--- src/rtl/fetch_stage.sv ---
// Instruction fetch stage: PC, I-cache request/hit handshake, IF/ID latch.
// Optional halt-on-opcode-0x3F support is enabled by defining FETCH_HALT_EN.
module fetch_stage #(
  parameter logic [31:0] PC_RESET = 32'h0000_0000
) (
  input  logic        CLK,
  input  logic        RST,
  input  logic        pc_en,
  input  logic        stall_ifid,
  input  logic        flush_ifid,
  input  logic        redirect,
  input  logic [31:0] redirect_pc,
  input  logic        ihit,
  input  logic [31:0] imemload,
  output logic        imemREN,
  output logic [31:0] imemaddr,
  output logic        ifid_valid,
  output logic [31:0] ifid_instr,
  output logic [31:0] ifid_pc,
  output logic [31:0] ifid_pc4,
  output logic        halted
);

`ifdef FETCH_HALT_EN
  typedef enum logic [1:0] {
    RUN,
    DRAIN,
    HALTED
  } state_e;
`else
  typedef enum logic [0:0] {
    RUN,
    DRAIN
  } state_e;
`endif

  state_e      state_q, state_d;
  logic [31:0] pc_q, pc_d;
  logic [31:0] pend_q, pend_d;
  logic        valid_q, valid_d;
  logic [31:0] instr_q, instr_d;
  logic [31:0] ipc_q, ipc_d;
  logic [31:0] ipc4_q, ipc4_d;
  logic [31:0] pc_plus4;
  logic        is_run;
  logic        accept;

  assign pc_plus4 = pc_q + 32'd4;
  assign is_run   = (state_q == RUN);
  assign accept   = is_run & ihit & pc_en & ~stall_ifid
                  & ~flush_ifid & ~redirect;

`ifdef FETCH_HALT_EN
  logic halted_q, halted_d;
  logic halt_op;

  assign halt_op = (imemload[31:26] == 6'h3F);
  assign imemREN = ~RST & (state_q != HALTED);
  assign halted  = halted_q;
`else
  assign imemREN = ~RST;
  assign halted  = 1'b0;
`endif

  assign imemaddr   = pc_q;
  assign ifid_valid = valid_q;
  assign ifid_instr = instr_q;
  assign ifid_pc    = ipc_q;
  assign ifid_pc4   = ipc4_q;

  always_comb begin
    state_d = state_q;
    pc_d    = pc_q;
    pend_d  = pend_q;
`ifdef FETCH_HALT_EN
    halted_d = halted_q;
`endif
    unique case (state_q)
      RUN: begin
        if (redirect && ihit) begin
          pc_d = redirect_pc;
        end else if (redirect) begin
          pend_d  = redirect_pc;
          state_d = DRAIN;
        end else if (accept) begin
`ifdef FETCH_HALT_EN
          if (halt_op) begin
            state_d  = HALTED;
            halted_d = 1'b1;
          end else begin
            pc_d = pc_plus4;
          end
`else
          pc_d = pc_plus4;
`endif
        end
      end
      DRAIN: begin
        // the in-flight word lands first; only then is the target requested
        if (redirect) pend_d = redirect_pc;
        if (ihit) begin
          pc_d    = redirect ? redirect_pc : pend_q;
          state_d = RUN;
        end
      end
`ifdef FETCH_HALT_EN
      HALTED: begin
        state_d = HALTED;
      end
      default: begin
        state_d = RUN;
      end
`endif
    endcase
  end

  always_comb begin
    valid_d = 1'b0;
    instr_d = 32'h0;
    ipc_d   = 32'h0;
    ipc4_d  = 32'h0;
    if (flush_ifid) begin
      valid_d = 1'b0;
    end else if (stall_ifid) begin
      valid_d = valid_q;
      instr_d = instr_q;
      ipc_d   = ipc_q;
      ipc4_d  = ipc4_q;
    end else if (accept) begin
      valid_d = 1'b1;
      instr_d = imemload;
      ipc_d   = pc_q;
      ipc4_d  = pc_plus4;
    end
  end

  always_ff @(posedge CLK or posedge RST) begin
    if (RST) begin
      state_q <= RUN;
      pc_q    <= PC_RESET;
      pend_q  <= 32'h0;
      valid_q <= 1'b0;
      instr_q <= 32'h0;
      ipc_q   <= 32'h0;
      ipc4_q  <= 32'h0;
    end else begin
      state_q <= state_d;
      pc_q    <= pc_d;
      pend_q  <= pend_d;
      valid_q <= valid_d;
      instr_q <= instr_d;
      ipc_q   <= ipc_d;
      ipc4_q  <= ipc4_d;
    end
  end

`ifdef FETCH_HALT_EN
  always_ff @(posedge CLK or posedge RST) begin
    if (RST) halted_q <= 1'b0;
    else     halted_q <= halted_d;
  end
`endif

endmodule

--- config.mk ---
export PLATFORM = ihp-sg13g2
export DESIGN_NAME = fetch_stage
export DESIGN_NICKNAME = d
export VERILOG_FILES = /design/src/rtl/fetch_stage.sv
export SDC_FILE = /design/constraint.sdc
export NUM_CORES = 1
export LEC_CHECK = 0
export ABC_AREA = 1
export BUFFER_PORTS_ARGS = -buffer_cell sg13g2_buf_2
export CAP_MARGIN = 5
export CORE_MARGIN = 20
export CORE_UTILIZATION = 55
export CTS_BUF_LIST = sg13g2_buf_8
export DETAILED_ROUTE_END_ITERATION = 8
export GPL_TIMING_DRIVEN = 0
export PLACE_DENSITY = 0.84
export SLEW_MARGIN = 5
export SYNTH_ARGS = -nofsm -noshare
export SYNTH_HDL_FRONTEND = slang
export SYNTH_SLANG_ARGS = --single-unit
--- constraint.sdc ---
create_clock -name CLK -period 5.7 [get_ports CLK]
set_clock_uncertainty 0.15 [all_clocks]
set_input_delay 1.425 -clock CLK [delete_from_list [all_inputs] [get_ports CLK]]
set_output_delay 1.425 -clock CLK [all_outputs]
set_load 0.01 [all_outputs]
--- ihp-sg13g2_excerpts/config.mk ---
# Some lines of ihp-sg13g2/config.mk
# The design's config.mk overrides what is set with ?=.
export DONT_USE_CELLS += \
sg13g2_lgcp_1 \
sg13g2_sighold \
sg13g2_slgcp_1 \
sg13g2_dfrbp_2
export CORE_MARGIN ?= 17.5
export PLACE_DENSITY ?= 0.65
export MIN_ROUTING_LAYER    ?= Metal2
export MAX_ROUTING_LAYER    ?= Metal5
--- ihp-sg13g2_excerpts/tech.lef ---
# Some lines of ihp-sg13g2/lef/sg13g2_tech.lef
LAYER Metal2
  TYPE ROUTING ;
  DIRECTION VERTICAL ;
  PITCH 0.48 ;
  WIDTH 0.20 ;
END Metal2
LAYER Metal3
  TYPE ROUTING ;
  DIRECTION HORIZONTAL ;
  PITCH 0.42 ;
  WIDTH 0.20 ;
END Metal3
LAYER Metal4
  TYPE ROUTING ;
  DIRECTION VERTICAL ;
  PITCH 0.48 ;
  WIDTH 0.20 ;
END Metal4
LAYER Metal5
  TYPE ROUTING ;
  DIRECTION HORIZONTAL ;
  PITCH 0.42 ;
  WIDTH 0.20 ;
END Metal5
# Some lines of ihp-sg13g2/lef/sg13g2_stdcell.lef
SITE CoreSite
  CLASS CORE ;
  SIZE 0.48 BY 3.78 ;
END CoreSite
--- ihp-sg13g2_excerpts/setRC.tcl ---
# Some lines of ihp-sg13g2/setRC.tcl
# kohm/um and pF/um, for estimates until the routed wires are extracted.
set_layer_rc -layer Metal2 -resistance 2.53519E-03 -capacitance 1.69121E-04
set_layer_rc -layer Metal3 -resistance 1.54329E-03 -capacitance 1.82832E-04
set_layer_rc -layer Metal4 -resistance 6.31424E-04 -capacitance 1.66454E-04
set_layer_rc -layer Metal5 -resistance 6.84051E-04 -capacitance 8.57431E-05
set_wire_rc -signal -resistance 2.07259E-03 -capacitance 1.73072E-04
set_wire_rc -clock -resistance 2.48603E-03 -capacitance 1.44812E-04
--- ihp-sg13g2_excerpts/cells.lib ---
/* Excerpt of the cell library that the flow read, with its values unchanged. Cells: for some kinds
   of gate, the type with the most total area after synthesis of run 1. Some cells of the worst
   setup path after synthesis of run 1 are included. Delay tables are given for some arcs of that
   path. The other tables are samples, cut to their first index points. Everything else is left out.
   */
/* ihp-sg13g2/lib/sg13g2_stdcell_typ_1p20V_25C.lib */
library (sg13g2_stdcell_typ_1p20V_25C) {
  delay_model : table_lookup;
  capacitive_load_unit (1,pf);
  leakage_power_unit : "1pW";
  time_unit : "1ns";
  voltage_unit : "1V";
  nom_temperature : 25;
  nom_voltage : 1.2;
  operating_conditions (sg13g2_stdcell_typ_1p20V_25C) {
    process : 1;
    temperature : 25;
    voltage : 1.2;
  }
  lu_table_template (TIMING_DELAY_7x7ds1) {
    variable_1 : input_net_transition;
    variable_2 : total_output_net_capacitance;
  }
  power_lut_template (passive_POWER_7x1ds1) {
    variable_1 : input_transition_time;
  }
  cell (sg13g2_dfrbpq_1) {
    area : 48.9888;
    cell_leakage_power : 510.516;
    pin (Q) {
      direction : "output";
      function : "IQ";
    }
    pin (CLK) {
      direction : "input";
      capacitance : 0.00276968;
      internal_power () {
        rise_power (passive_POWER_7x1ds1) {
          index_1 ("0.0186, 0.0966, 0.174");
          values ( \
            "0.0110468, 0.0106605, 0.0106869" \
          );
        }
      }
    }
    pin (D) {
      direction : "input";
      capacitance : 0.00141962;
    }
    pin (RESET_B) {
      direction : "input";
      capacitance : 0.00508666;
    }
    ff (IQ,IQN) {
      clear : "RESET_B'";
      clocked_on : "CLK";
      next_state : "D";
    }
  }
  cell (sg13g2_inv_1) {
    area : 5.4432;
    pin (Y) {
      direction : "output";
      function : "!(A)";
      timing () {
        related_pin : "A";
        timing_sense : negative_unate;
        timing_type : combinational;
        cell_rise (TIMING_DELAY_7x7ds1) {
          index_1 ("0.0186, 0.0966, 0.174, 0.3294, 0.6408, 1.263, 2.5074");
          index_2 ("0.001, 0.0234, 0.039, 0.0648, 0.108, 0.18, 0.3");
          values ( \
            "0.0205647, 0.0848969, 0.128137, 0.199515, 0.318905, 0.518173, 0.849492", \
            "0.0398334, 0.127379, 0.172342, 0.243951, 0.363448, 0.563548, 0.894211", \
            "0.0494593, 0.16103, 0.211237, 0.285953, 0.405855, 0.604919, 0.93662", \
            "0.06145, 0.213087, 0.276414, 0.363301, 0.491278, 0.693125, 1.02497", \
            "0.0755205, 0.288689, 0.374069, 0.487653, 0.64212, 0.86334, 1.20383", \
            "0.0904964, 0.386189, 0.508826, 0.663145, 0.869187, 1.1435, 1.52963", \
            "0.103076, 0.507299, 0.680755, 0.904929, 1.19043, 1.56201, 2.05537" \
          );
        }
      }
    }
    pin (A) {
      direction : "input";
      capacitance : 0.00286745;
    }
  }
  cell (sg13g2_nand2_1) {
    area : 7.2576;
    cell_leakage_power : 81.2456;
    pin (Y) {
      direction : "output";
      function : "!(A*B)";
    }
    pin (A) {
      direction : "input";
      capacitance : 0.00288593;
    }
    pin (B) {
      direction : "input";
      capacitance : 0.00297812;
    }
  }
  cell (sg13g2_o21ai_1) {
    area : 9.072;
    cell_leakage_power : 126.64;
    pin (Y) {
      direction : "output";
      function : "!((A1+A2)*B1)";
    }
    pin (A1) {
      direction : "input";
      capacitance : 0.00337155;
    }
    pin (A2) {
      direction : "input";
      capacitance : 0.0033406;
    }
    pin (B1) {
      direction : "input";
      capacitance : 0.00320963;
    }
  }
}
==> Word level (Yosys, flattened, before mapping) <==
Cells that the tools add are included.
W data, S select, Z words.
{ "totals": {"word_cells": 49, "reg_bits": 162} }
{ "classes": {"n_bitwise": 10, "reduce_logical": 2, "muxes": 24, "n_addsub": 1, "eq_ne": 5} }
{ "ops": {"columns": ["operator", "n"], "rows": [
  ["$mux W32", 15],
  ["$pmux W32 S2", 2],
  ["$add A32 B3 Y32 const B", 1],
  ["$mux W1", 6],
  ["$and A1 B1 Y1", 5],
  ["$not A1 Y1", 5],
  ["$ne A2 B2 Y1 const B", 2],
  ["$ne A3 B1 Y1 const B", 1],
  ["$ne A3 B2 Y1 const B", 1],
  ["$reduce_and A3 Y1", 1],
  ["$ne A2 B1 Y1 const B", 1],
  ["$pmux W1 S2", 1],
  ["$logic_and A1 B1 Y1", 1]
]} }

==> Longest topological paths before layout <==
Gate-level depths: netlist of run 1.
{ "logic_depth": {"word_depth": 10, "mapped_depth": 14, "mapped_depth_nobuf": 14} }

==> Worst setup path after synthesis of run 1 <==
Ideal clock, no wire load.
{ "synth_path": {"path_type": "input to output", "startpoint": "input RST", "endpoint": "output imemREN", "path_slack_ps": 410, "required_time_ps": 4125, "arrival_time_ps": 3715, "path_stages": 1, "path_cell_list": "inv_1"} }
{ "synth_via": {"elab_chain_cells": 1} }
{ "synth_lines": {"columns": ["item", "line_no", "text"], "rows": [
  ["start: declaration", "7", "input logic RST,"],
  ["$not A1 Y1", "61", "assign imemREN = ~RST;"],
  ["end: declaration", "15", "output logic imemREN,"]
]} }
Every way passes these cells.

==> Worst setup path after layout of run 1 <==
Ends and elaborated chain as after synthesis.

==> Use of the excerpt's cells after synthesis of run 1 <==
{ "synth_cell_usage": {"columns": ["lib_cell", "n", "area_um2"], "rows": [
  ["dfrbpq_1", 160, 7838.2],
  ["o21ai_1", 164, 1487.8],
  ["nand2_1", 190, 1378.9],
  ["inv_1", 135, 734.8],
  ["types not in the excerpt (19)", 197, 1989.4],
  ["all cells", 846, 13429.2]
]} }

==> Worst setup path after synthesis of run 1, arc by arc <==
Ideal clock, no wire load.
{ "synth_launch": {"path_type": "input to output", "input_arrival_ns": 1.4250} }
{ "synth_arcs": {"columns": ["lib_cell", "pins", "edges", "input_transition_ns", "fanout", "load_cap_pF", "arc_delay_ns", "t_out_ns"], "rows": [
  ["inv_1", "A to Y", "fall to rise", 0.0000, 161, 0.8254, 2.2903, 3.7153]
]} }
{ "synth_path_end": {"arrival_time_ns": 3.7153, "required_time_ns": 4.1250, "path_slack_ns": 0.4097} }

==> run summary, run 1 <==
Before antenna repair, the detailed router went through 4 iterations. Setup repair after global routing left no endpoint under its margin. Setup slack on the critical path of the routed design comes to 1.75 ns.

Relative to the synthesized area, the layout overhead comes to 26.3%. The worst hold path terminates at ifid_pc[5]$_DFFE_PP0P_. After detailed routing, the average wire length per cell comes to 29.1 um. In this design, the stage delay of the slowest critical-path cell is 0.22 ns. The worst setup path is launched from an input pin. In the routed design, unresolved DRC markers number 0. TritonCTS built the clock tree.

Reg-to-reg critical path startpoint: imemaddr[2]$_DFFE_PP0P_. In this run the power spent charging and discharging nets is 0.571 mW. The logs give 51100 um for the wire length of the first global-routing pass and 253 MHz for the top achievable clock speed. Number of antenna violations at the first check in global routing: 0.

The worst hold path passes through 2 cells. The synthesized design devotes to its leading area cell type 58.4% of total area. The synthesized cell area is 13400 um^2. The maximum number of pins on one net before global-route repair is 17. IR analysis of the VDD net gives a maximum drop of 2.77 mV. The classification of the worst setup path is in2out.

Dividing the synthesized area by the synthesized cell count gives 15.9 um^2. The worst hold path begins at ifid_pc[5]$_DFFE_PP0P_. The run gives 846 as the number of cells produced by synthesis. Leaving out fill and tap cells, the most frequent cell in the layout is buf_2. Of the total power, the share spent switching nets is 19.5%. The slack of the worst reg-to-reg path came out at 2.44 ns. Category of the worst setup path capture point: an output port. TritonCTS created 49 clock buffers.

The logs give 27000 um for the total half-perimeter wirelength after legalization and detailed placement and 11.6% for the overall routing resource usage. The required time at the worst-slack endpoint came out at 4.12 ns. The cell class contributing the biggest share of worst-path delay is buffers and inverters. The tree is rooted in a buf_8. The tools report the antenna cell count as 0.

The core footprint came out at 23600 um^2. The run gives 5 as the deepest level of the CTS H-tree. In the finished design, the share of the clock period the worst path needs comes to 69.3%. Using the TritonRoute via totals, the vias-per-cell ratio works out to 6.14.

The critical path goes through buf_2 > inv_1 > buf_1 > buf_1 > buf_1 > buf_1 > buf_2. From bottom edge to top edge, the die measures 196 um. The tools report the logic gate share of total power as 10.4%. The checks that failed: max-fanout violations. The flow ran to the end, but the final reports show violations.

The count of fill cells added during filler insertion came out at 1058. The Yosys warning count is 1, and the number of buffer and inverter instances along the worst setup path is 7. Clock-pin slew was measured on the worst setup and hold paths at 0.03 ns.

The final layout contains routed wiring with a total length of 34100 um. The worst register-to-register path ends at imemaddr[29]$_DFFE_PP0P_. The post-cts resize count came out at 0.

The logs give 0 for the total global routing overflow and 87.9% for the remaining max-slew budget at the tightest pin. Clock sink count: 160. The tightest min-delay check is of the reg2reg type. After clock tree synthesis, the flow added hold-fix buffers numbering 0. The routed layout has 7203 vias. In this run the deepest clock path goes through 3 buffers. The fraction of final layout cells with drive strength greater than 1 came out at 22.0%.

The logs give 23 for the number of distinct library cells after synthesis and 0 for the total setup violations reported at the end of the flow. In this run the horizontal extent of the chip is 196 um. For the number of I/O pins, the log shows 202. Timing analysis after detailed placement gives a worst setup slack of 1.74 ns.

Cells fill 71.9% of the core in the end. Cell with the largest stage delay on the worst path: buf_1. The hold violation total from the final report was 0; the clock latency of the later-clocked register in the worst-skew pair was 0.30 ns. The logs give 1 for the number of max-fanout violations in the final report and 56.5% for the share of power burned in registers.

In this run the worst path has a maximum fanout of 8. The number of max-cap violations is 0. The final layout contains 1246 nets.

The tools report the arrival time at the worst endpoint as 2.37 ns. The via count of the first global-routing pass is 7165. Leaving out fill and tap cells, the most frequent cells in the layout are buf_2, nand2_1, o21ai_1. The static power due to leakage came out at 535 nW.

In the post-synthesis netlist, the biggest area contributors are dfrbpq_1, o21ai_1, nand2_1, inv_1, a221oi_1. The slew at the pin with the worst max-slew slack came out at 0.304 ns. The largest area contributor in the netlist is dfrbpq_1. Across the whole layout, storage elements account for 7840 um^2. The number of max-slew violations in the final report was 0; the die outline area was 38500 um^2. Internal power comes to 2.36 mW. After clock tree synthesis, the setup repair step added 0 buffers. The ratio of total power to cell area was 173 nW/um^2; the tap cell instance count was 0. Number of DRC markers after the initial detailed-route iteration: 474. For this configuration, the core starts out at a cell density of 56.9%. The minimum clock period after layout works out to 3.95 ns. Measured in cells, the most critical reg-to-reg path has a length of 14. Sequential elements use 58.4% of the synthesized area. The logs give 2.93 mW for the total power of the final layout and 917 for the number of nets in the synthesized netlist. Number of synthesized register bits: 160. After floorplanning, the core was divided into 40 placement rows. Of the total power, the clock network draws 33.0%.

At the end of routability-driven placement, the weighted congestion stood at 0.573. The multi-input logic area was 4440 um^2; the number of routed nets with antenna violations was 0. The tools report the total negative slack as 0 ns.

The count of buffers added on input and output ports is 199. By instance count, the cell type seen most on the critical path is buf_1.
-- cells in the mapped netlist --
cell type  count
nand3_1       18
dfrbpq_1     160
a21o_1         1
inv_1        135
nand2b_1       1
xor2_1         1
o21ai_1      164
buf_2          1
a21oi_1       14
a22oi_1       27
nand4_1        5
inv_2          1
and2_1         2
nand2_1      190
nor3_2         5
nand2_2        3
nor2b_1        5
nor2_1        15
nor3_1         2
tielo          1
a221oi_1      28
xnor2_1       13
buf_1         54
-- cell families after synthesis --
kind of cell,after synthesis,synth area share [%]
AO/OA/AOI/OAI,234,17.3
XOR/XNOR,14,1.51
buffers and inverters,191,8.51
flip-flops,160,58.4
other,1,0.0540
AND/OR/NAND/NOR,246,14.2
-- state kept, by name, summed over array words and instances, names as in the netlist --
name,cells
ifid_valid,1
pend_q,32
ifid_pc4,30
state_q,1
ifid_pc,32
imemaddr,32
ifid_instr,32
-- routing by layer --
layer / vias up / global-route usage [%] / routed length [um]
Metal1: 3550 / - / -
Metal2: 3395 / 29.1 / 17100
Metal3: 252 / 18.5 / 15500
Metal4: 6 / 0 / 1490
Metal5: - / 0 / 21
-- layout make-up --
class | instances | area share (%)
buffer | 55 | 2.36
tie | 1 | 0.0428
clock buffer | 49 | 6.81
inverter | 136 | 4.37
sequential | 160 | 46.2
timing repair buffer | 278 | 14.0
multi-input combinational | 494 | 26.2
-- worst register-to-register path, delay by kind of cell (launching register included) --
kind	cells	stage delay, ns
DFF	1	0.24
and+or+nand+nor	13	2.65
AOI/OAI and AO/OA	1	0.08
-- how the worst max path moves through the flow --
stage          start       to  cells after the start
2_1_floorplan    RST  imemREN                      1
3_3_place_gp     RST  imemREN                      3
3_5_place_dp     RST  imemREN                      7
4_1_cts          RST  imemREN                      7
5_1_grt          RST  imemREN                      7
6_report         RST  imemREN                      7
-- through the flow --
stage | hold WS [ns] | area [um^2] | std cells
after floorplan | 0.132 | 13400 | 846
after global placement | 0.127 | 15200 | 1045
after detailed placement | 0.131 | 15800 | 1124
after CTS | 0.138 | 17000 | 1173
after global routing | 0.147 | 17000 | 1173
final | 0.135 | 17000 | 1173
-- power groups by stage --
stage | Clock [mW] | Combinational, mW | Sequential [mW]
detailed placement | 0 | 0.301 | 1.67
global placement | 0 | 0.277 | 1.68
floorplan | 0 | 0.158 | 1.68
CTS | 0.967 | 0.304 | 1.65
global route | 1.02 | 0.338 | 1.66
finish | 0.967 | 0.306 | 1.66
Note: power is estimated with default switching activity, not from simulation.
==> run 2: changes to the inputs <==
clock period = 4.1 ns   (was 5.7 ns; I/O delays follow)
==> run 2 against run 1 <==
- the flow still finishes with violations (max-fanout violations)
- sequential power grew 39%
- clock power increased by 39%
- combinational power rose by 42%
- sequential share of layout area about the same
- register-to-register slack worse by 1.5 ns
- non-clock buffer count unchanged
- total power rose by 39%
- setup slack got worse by 0.83 ns
==> run summary, run 2 (synthesis results as in run 1) <==
Counting stages on the worst path, the most repeated cell is nor3_2. The total length of routed wires is 34700 um (+1.7%). Post-layout utilization of the core: 71.9% (about the same). The commonest non-fill, non-tap cell in the layout was buf_2. The total setup violations reported at the end of the flow is 0 (unchanged), and the multi-input logic area is 4440 um^2 (unchanged).

The run finished, with violations left. For the worst-case setup margin in the final layout, the log shows 0.917 ns (-0.834 ns). The wire length of the first global-routing pass is 51200 um (about the same), and the clock sink count is 160 (unchanged). The clock-pin slew reported for the worst setup and hold paths after clock tree synthesis was 0.03 ns (about the same). The logs give 17 (unchanged) for the maximum number of pins on one net before global-route repair and 0 ns (unchanged) for the total negative slack.

The number of clock buffers inserted by TritonCTS came out at 49 (unchanged). The tools report the maximum root-to-sink buffer count as 3 (unchanged). For the finished layout, the period the worst path requires is 3.18 ns. Static timing analysis puts the maximum clock frequency at 314 MHz. The number of max-cap violations is 0 (unchanged), and the post-detailed-route via-to-cell ratio is 6.05 (-1.5%).

The tap cell instance count was 0 (unchanged). The maximum fanout count along the critical path is 6 (-2). The logs give 2.68 mV (-3.2%) for the worst-case vdd ir drop and 1246 (unchanged) for the final layout net count.

STA classifies the critical path startpoint as a register. Static power due to leakage: 532 nW (-0.51%). The required time at the worst-slack endpoint is 4.13 ns (about the same). Setup repair after global routing left no endpoint under its margin. The post-cts resize count is 0 (unchanged), and the number of DRC violations after detailed routing is 0 (unchanged).

The final critical path takes up 77.6% of the cycle. The clock latency of the later-clocked register in the worst-skew pair is 0.31 ns (about the same), and the number of antenna violations at the first check in global routing is 0 (unchanged). The final routed wire length divided by cell count is 29.6 um (+1.7%), and the fraction of final layout cells with drive strength greater than 1 is 22.1% (+0.085 points). The number of I/O pins is 202 (unchanged).

Ratio of total power to cell area: 241 nW/um^2 (+39%). The number of max-slew violations in the final report was 0 (unchanged). The die span in y works out to 196 um (unchanged). The count of fill cells added during filler insertion was 1077 (+1.8%). The peak per-stage delay on the critical path works out to 0.33 ns (+0.11 ns). The critical path goes through nand2_2 > nor3_2 > nand4_1 > nor3_2 > nand4_1 > nor3_2 > nand4_1 > nor3_2 > nand4_1 > nor3_2 > nand3_1 > nand2_2 > nand3_1 > a21oi_1. The run gives 40 (unchanged) as the row count. Overall routing resource usage: 11.7% (+0.13 points). The path class of the tightest hold or removal check is reg2reg. The run gives 4 (unchanged) as the number of search-and-repair iterations in the first detailed-routing pass. The tools report the setup slack after placement as 0.993 ns (-0.744 ns).

X dimension of the die: 196 um (unchanged). The logs give 86.8% (-1.1 points) for the remaining max-slew budget at the tightest pin and 0 (unchanged) for the antenna cell count. The library cells used most frequently in the layout, excluding fill and tap cells, are buf_2, nand2_1, o21ai_1. The effective utilization at floorplan was 56.9% (unchanged); the register cell area after layout was 7840 um^2 (unchanged). For the post-CTS setup repair buffer count, the log shows 0 (unchanged).

TritonCTS built the clock tree. Cts-stage hold buffer count: 0 (unchanged). For the die outline area, the log shows 38500 um^2 (unchanged). The largest individual stage delay along the critical path comes from the cell nand4_1. The category of the worst setup path capture point is a register. The total global routing overflow is 0 (unchanged). The run gives 0.580 (+1.2%) as the placer congestion estimate. Slew at the pin with the worst max-slew slack: 0.331 ns (+0.0268 ns).

Classification of the worst setup path: reg2reg. The logs give 484 (+2.1%) for the number of DRC markers after the initial detailed-route iteration and 0.139 ns (+0.00410 ns) for the worst-case hold slack. The cell chosen for the clock root was buf_8.

Total half-perimeter wirelength after legalization and detailed placement: 27800 um (+3.1%). Deepest level of the CTS H-tree: 5 (unchanged). The checks that failed: max-fanout violations. The run gives 3.21 ns (+0.84 ns) as the arrival time at the worst endpoint.

The number of routed nets with antenna violations is 0 (unchanged), and the count of input and output buffers is 199 (unchanged). For the via count of the first global-routing pass, the log shows 7055 (-1.5%). The number of max-fanout violations in the final report came out at 1 (unchanged). For the total number of vias, the log shows 7096 (-1.5%). The core footprint was 23600 um^2 (unchanged); the area added between synthesis and finish was 26.3% (about the same).

The hold violation total from the final report is 0 (unchanged).
run 2: layout make-up:
| cell class | instances | share of cell area (%) |
|---|---|---|
| Buffer | 55 | 2.36 |
| Multi-Input combinational cell | 494 | 26.2 |
| Clock buffer | 49 | 6.81 |
| Tie cell | 1 | 0.0428 |
| Inverter | 136 | 4.38 |
| Sequential cell | 160 | 46.2 |
| Timing Repair Buffer | 278 | 14.0 |
run 2: worst paths after layout:
path / startpoint / to / cells after the start / slack [ns]
max in group asynchronous: RST / ifid_pc[13]$_DFFE_PP0P_ / 6 / 2.05
worst min-delay path: ifid_instr[22]$_DFFE_PP0P_ / ifid_instr[22]$_DFFE_PP0P_ / 2 / 0.14
worst max register to register: imemaddr[2]$_DFFE_PP0P_ / imemaddr[29]$_DFFE_PP0P_ / 14 / 0.92
min in group asynchronous: RST / imemaddr[31]$_DFFE_PP0P_ / 4 / 1.11
worst min register to register: ifid_instr[22]$_DFFE_PP0P_ / ifid_instr[22]$_DFFE_PP0P_ / 2 / 0.14
worst max-delay path: imemaddr[2]$_DFFE_PP0P_ / imemaddr[29]$_DFFE_PP0P_ / 14 / 0.92
run 2: metrics by stage:
step / total power [mW] / instance area (um^2) / instances
after floorplan: 2.55 / 13400 / 846
after global placement: 2.71 / 15200 / 1045
after detailed placement: 2.74 / 15800 / 1124
after CTS: 4.07 / 17000 / 1173
after global routing: 4.20 / 17000 / 1173
final: 4.08 / 17000 / 1173
run 2: routing by layer:
layer / global-route usage, % / routed length (um) / up-vias
Metal5: 0 / 0 / -
Metal4: 0.195 / 1390 / 0
Metal3: 19.0 / 15900 / 233
Metal2: 29.0 / 17400 / 3311
Metal1: - / - / 3552
run 2: power breakdown:
| part | switching (mW) | total (mW) | internal (mW) |
|---|---|---|---|
| combinational | 0.284 | 0.436 | 0.152 |
| sequential | 0.0487 | 2.30 | 2.25 |
| clock | 0.471 | 1.34 | 0.873 |
run 2: critical path, delay by kind of cell, from the launching register on:
kind	cells	cell delay, ns
and+or+nand+nor	13	2.58
DFF	1	0.24
AOI/OAI and AO/OA	1	0.07
==> run 3: changes to the inputs <==
clock period = 3.2 ns   (was 4.1 ns; I/O delays follow)
==> run 3 against run 2 <==
- the run still ends with max-fanout violations unresolved
- design area increased by 0.22%
- setup slack worse by 0.67 ns
- sequential power is 28% higher
- non-clock buffer count is 4 higher
- hold slack unchanged
- first-iteration DRC count grew 9.1%
- total power increased by 28%
- critical path depth is 2 higher
- fmax rose by 8.0%
- wire length increased by 0.22%
- combinational power increased by 28%
- flip-flop and latch count did not move
- critical path type unchanged
==> run summary, run 3 (synthesis results as in run 1) <==
The number of antenna violations at the first check in global routing was 0 (unchanged). Antenna cell count: 0 (unchanged). The setup slack after placement came out at 0.0930 ns (-0.900 ns). Layer with the highest usage after global routing: Metal2.

The tools report the number of I/O pins as 202 (unchanged). The total half-perimeter wirelength after legalization and detailed placement is 27800 um (unchanged). The die outline area is 38500 um^2 (unchanged). For the worst-case hold slack, the log shows 0.139 ns (unchanged).

Clock tree synthesis selected as its root buffer the cell buf_8. The static power due to leakage came out at 530 nW (-0.40%). The run gives 19.0% (unchanged) as the routing usage on Metal3. The total global routing overflow is 0 (unchanged), and the worst-case setup margin in the final layout is 0.252 ns (-0.665 ns). The top achievable clock speed was 339 MHz (+8.0%).

The area growth from synthesis to layout is 26.6%. The share of the clock period used by the worst path is 92.1% (+14 points). Final layout net count: 1250 (+0.32%).

The core footprint was 23600 um^2 (unchanged); the minimum clock period after layout was 2.95 ns (-0.235 ns). The total setup violations reported at the end of the flow is 0 (unchanged). The flow ran to the end, but the final reports show violations. The maximum root-to-sink buffer count is 3 (unchanged). STA classifies the critical path endpoint as a register.

For the required time at the worst-slack endpoint, the log shows 3.23 ns (-0.90 ns). Number of search-and-repair iterations in the first detailed-routing pass: 5 (+1). The ratio of total power to cell area works out to 307 nW/um^2 (+28%). The logs give 2.98 ns (-0.23 ns) for the arrival time at the worst endpoint and 40 (unchanged) for the row count. In the layout the commonest cells are buf_2, nand2_1, o21ai_1.

The tools report the deepest level of the CTS H-tree as 5 (unchanged). For the Metal2 layer usage reported by global route, the log shows 29.0% (unchanged). The worst setup path is launched from a register.

For the number of max-slew violations in the final report, the log shows 0 (unchanged). The maximum fanout count along the critical path came out at 6 (unchanged). The overall routing resource usage is 11.7% (unchanged), and the placed standard-cell area is 15800 um^2 (unchanged). In this run the worst hold path is classified as reg2reg. X dimension of the die: 196 um (unchanged). The tools report the remaining max-slew budget at the tightest pin as 87.8% (+1.0 points).

The fraction of final layout cells with drive strength greater than 1 is 22.2% (+0.095 points), and the final cell area excluding filler cells is 17000 um^2 (+0.22%). The tools report the post-cts resize count as 0 (unchanged). The number of DRC markers after the initial detailed-route iteration is 528 (+9.1%), and the effective utilization at floorplan is 56.9% (unchanged).

The number of max-cap violations is 0 (unchanged). The tap cell instance count came out at 0 (unchanged). The total length of routed wires came out at 34800 um (+0.22%).

Setup repair after global routing left no endpoint under its margin. The run gives 17 (unchanged) as the maximum number of pins on one net before global-route repair. The multi-input logic area came out at 4440 um^2 (unchanged).

The library cell used most frequently in the layout, excluding fill and tap cells, is buf_2. The run gives 72.1% (+0.16 points) as the post-layout utilization of the core. TritonCTS built the clock tree. The routing usage on Metal4 is 0.195% (unchanged).

The run gives 0 (unchanged) as the hold violation total from the final report. The final reports fail on max-fanout violations. The run gives 0 (unchanged) as the number of routed nets with antenna violations. The post-detailed-route via-to-cell ratio was 6.06 (+0.17%). The classification of the worst setup path was reg2reg. The number of DRC violations after detailed routing was 0 (unchanged). The clock-pin slew reported for the worst setup and hold paths after clock tree synthesis works out to 0.03 ns (about the same).

The slew at the pin with the worst max-slew slack works out to 0.305 ns (-0.0262 ns). The final routed wire length divided by cell count is 29.5 um (-0.12%), and the count of input and output buffers is 199 (unchanged). For the total number of vias, the log shows 7132 (+0.51%). The number of clock buffers inserted by TritonCTS came out at 49 (unchanged). The die span in y works out to 196 um (unchanged).

Worst-case vdd ir drop: 3.43 mV (+28%). For the clock sink count, the log shows 160 (unchanged). The clock latency of the later-clocked register in the worst-skew pair came out at 0.31 ns (about the same). The tools report the count of fill cells added during filler insertion as 1076 (-0.093%). The run gives 1 (unchanged) as the number of max-fanout violations in the final report. For the register cell area after layout, the log shows 7840 um^2 (unchanged).

For the wire length of the first global-routing pass, the log shows 51200 um (unchanged). The placer congestion estimate was 0.580 (unchanged). Via count of the first global-routing pass: 7055 (unchanged).
run 3: metal layers:
| layer | share of wire [%] | routed length [um] |
|---|---|---|
| Metal2 | 50 | 17300 |
| Metal3 | 46 | 16000 |
| Metal4 | 4.4 | 1510 |
| Metal5 | 0.095 | 33 |
run 3: cell type report:
cell class / instances / area share, %
multi-input cells: 494 / 26.1
plain buffers: 55 / 2.36
inverters: 136 / 4.37
tie cells: 1 / 0.0427
clock buffers: 49 / 6.80
flip-flops and latches: 160 / 46.1
repair buffers: 282 / 14.2
run 3: path summary, 6_finish.rpt:
check	from	end	slack [ns]	depth (start not counted)
min in group asynchronous	RST	imemaddr[31]$_DFFE_PP0P_	0.89	4
worst max-delay path	imemaddr[2]$_DFFE_PP0P_	imemaddr[29]$_DFFE_PP0P_	0.25	16
worst min register to register	ifid_instr[22]$_DFFE_PP0P_	ifid_instr[22]$_DFFE_PP0P_	0.14	2
worst min-delay path	ifid_instr[22]$_DFFE_PP0P_	ifid_instr[22]$_DFFE_PP0P_	0.14	2
max in group asynchronous	RST	ifid_pc[13]$_DFFE_PP0P_	1.37	6
worst max register to register	imemaddr[2]$_DFFE_PP0P_	imemaddr[29]$_DFFE_PP0P_	0.25	16
run 3: worst max-delay path, cell delays in order, from the launching register on:
cell and delay [ns]:
dfrbpq_1 0.24, nand2_2 0.10, nor3_2 0.14, nand4_1 0.14
buf_2 0.12, nor3_2 0.13, nand4_1 0.31, nor3_2 0.19
nand4_1 0.15, buf_4 0.12, nor3_2 0.15, nand4_1 0.22
nor3_2 0.23, nand3_1 0.20, nand2_2 0.06, nand3_1 0.09
a21oi_1 0.07
run 3: through the flow:
step,std cells,power [mW],setup TNS (ns)
after floorplan,846,3.26,0
after global placement,1045,3.48,-0.763
final,1177,5.23,0
after CTS,1173,5.22,0
after detailed placement,1124,3.51,0
after global routing,1177,5.38,0
run 3: report_power, final:
| group | switching [mW] | total, mW | internal (mW) |
|---|---|---|---|
| combinational | 0.364 | 0.560 | 0.196 |
| clock | 0.602 | 1.72 | 1.12 |
| sequential | 0.0624 | 2.95 | 2.88 |
| total | 1.03 | 5.23 | 4.20 |
run 3: timing repair:
item / CTS / global route
setup buffers: 0 / 4
hold buffers: 0 / 0
endpoints found under the setup margin: 0 / 12
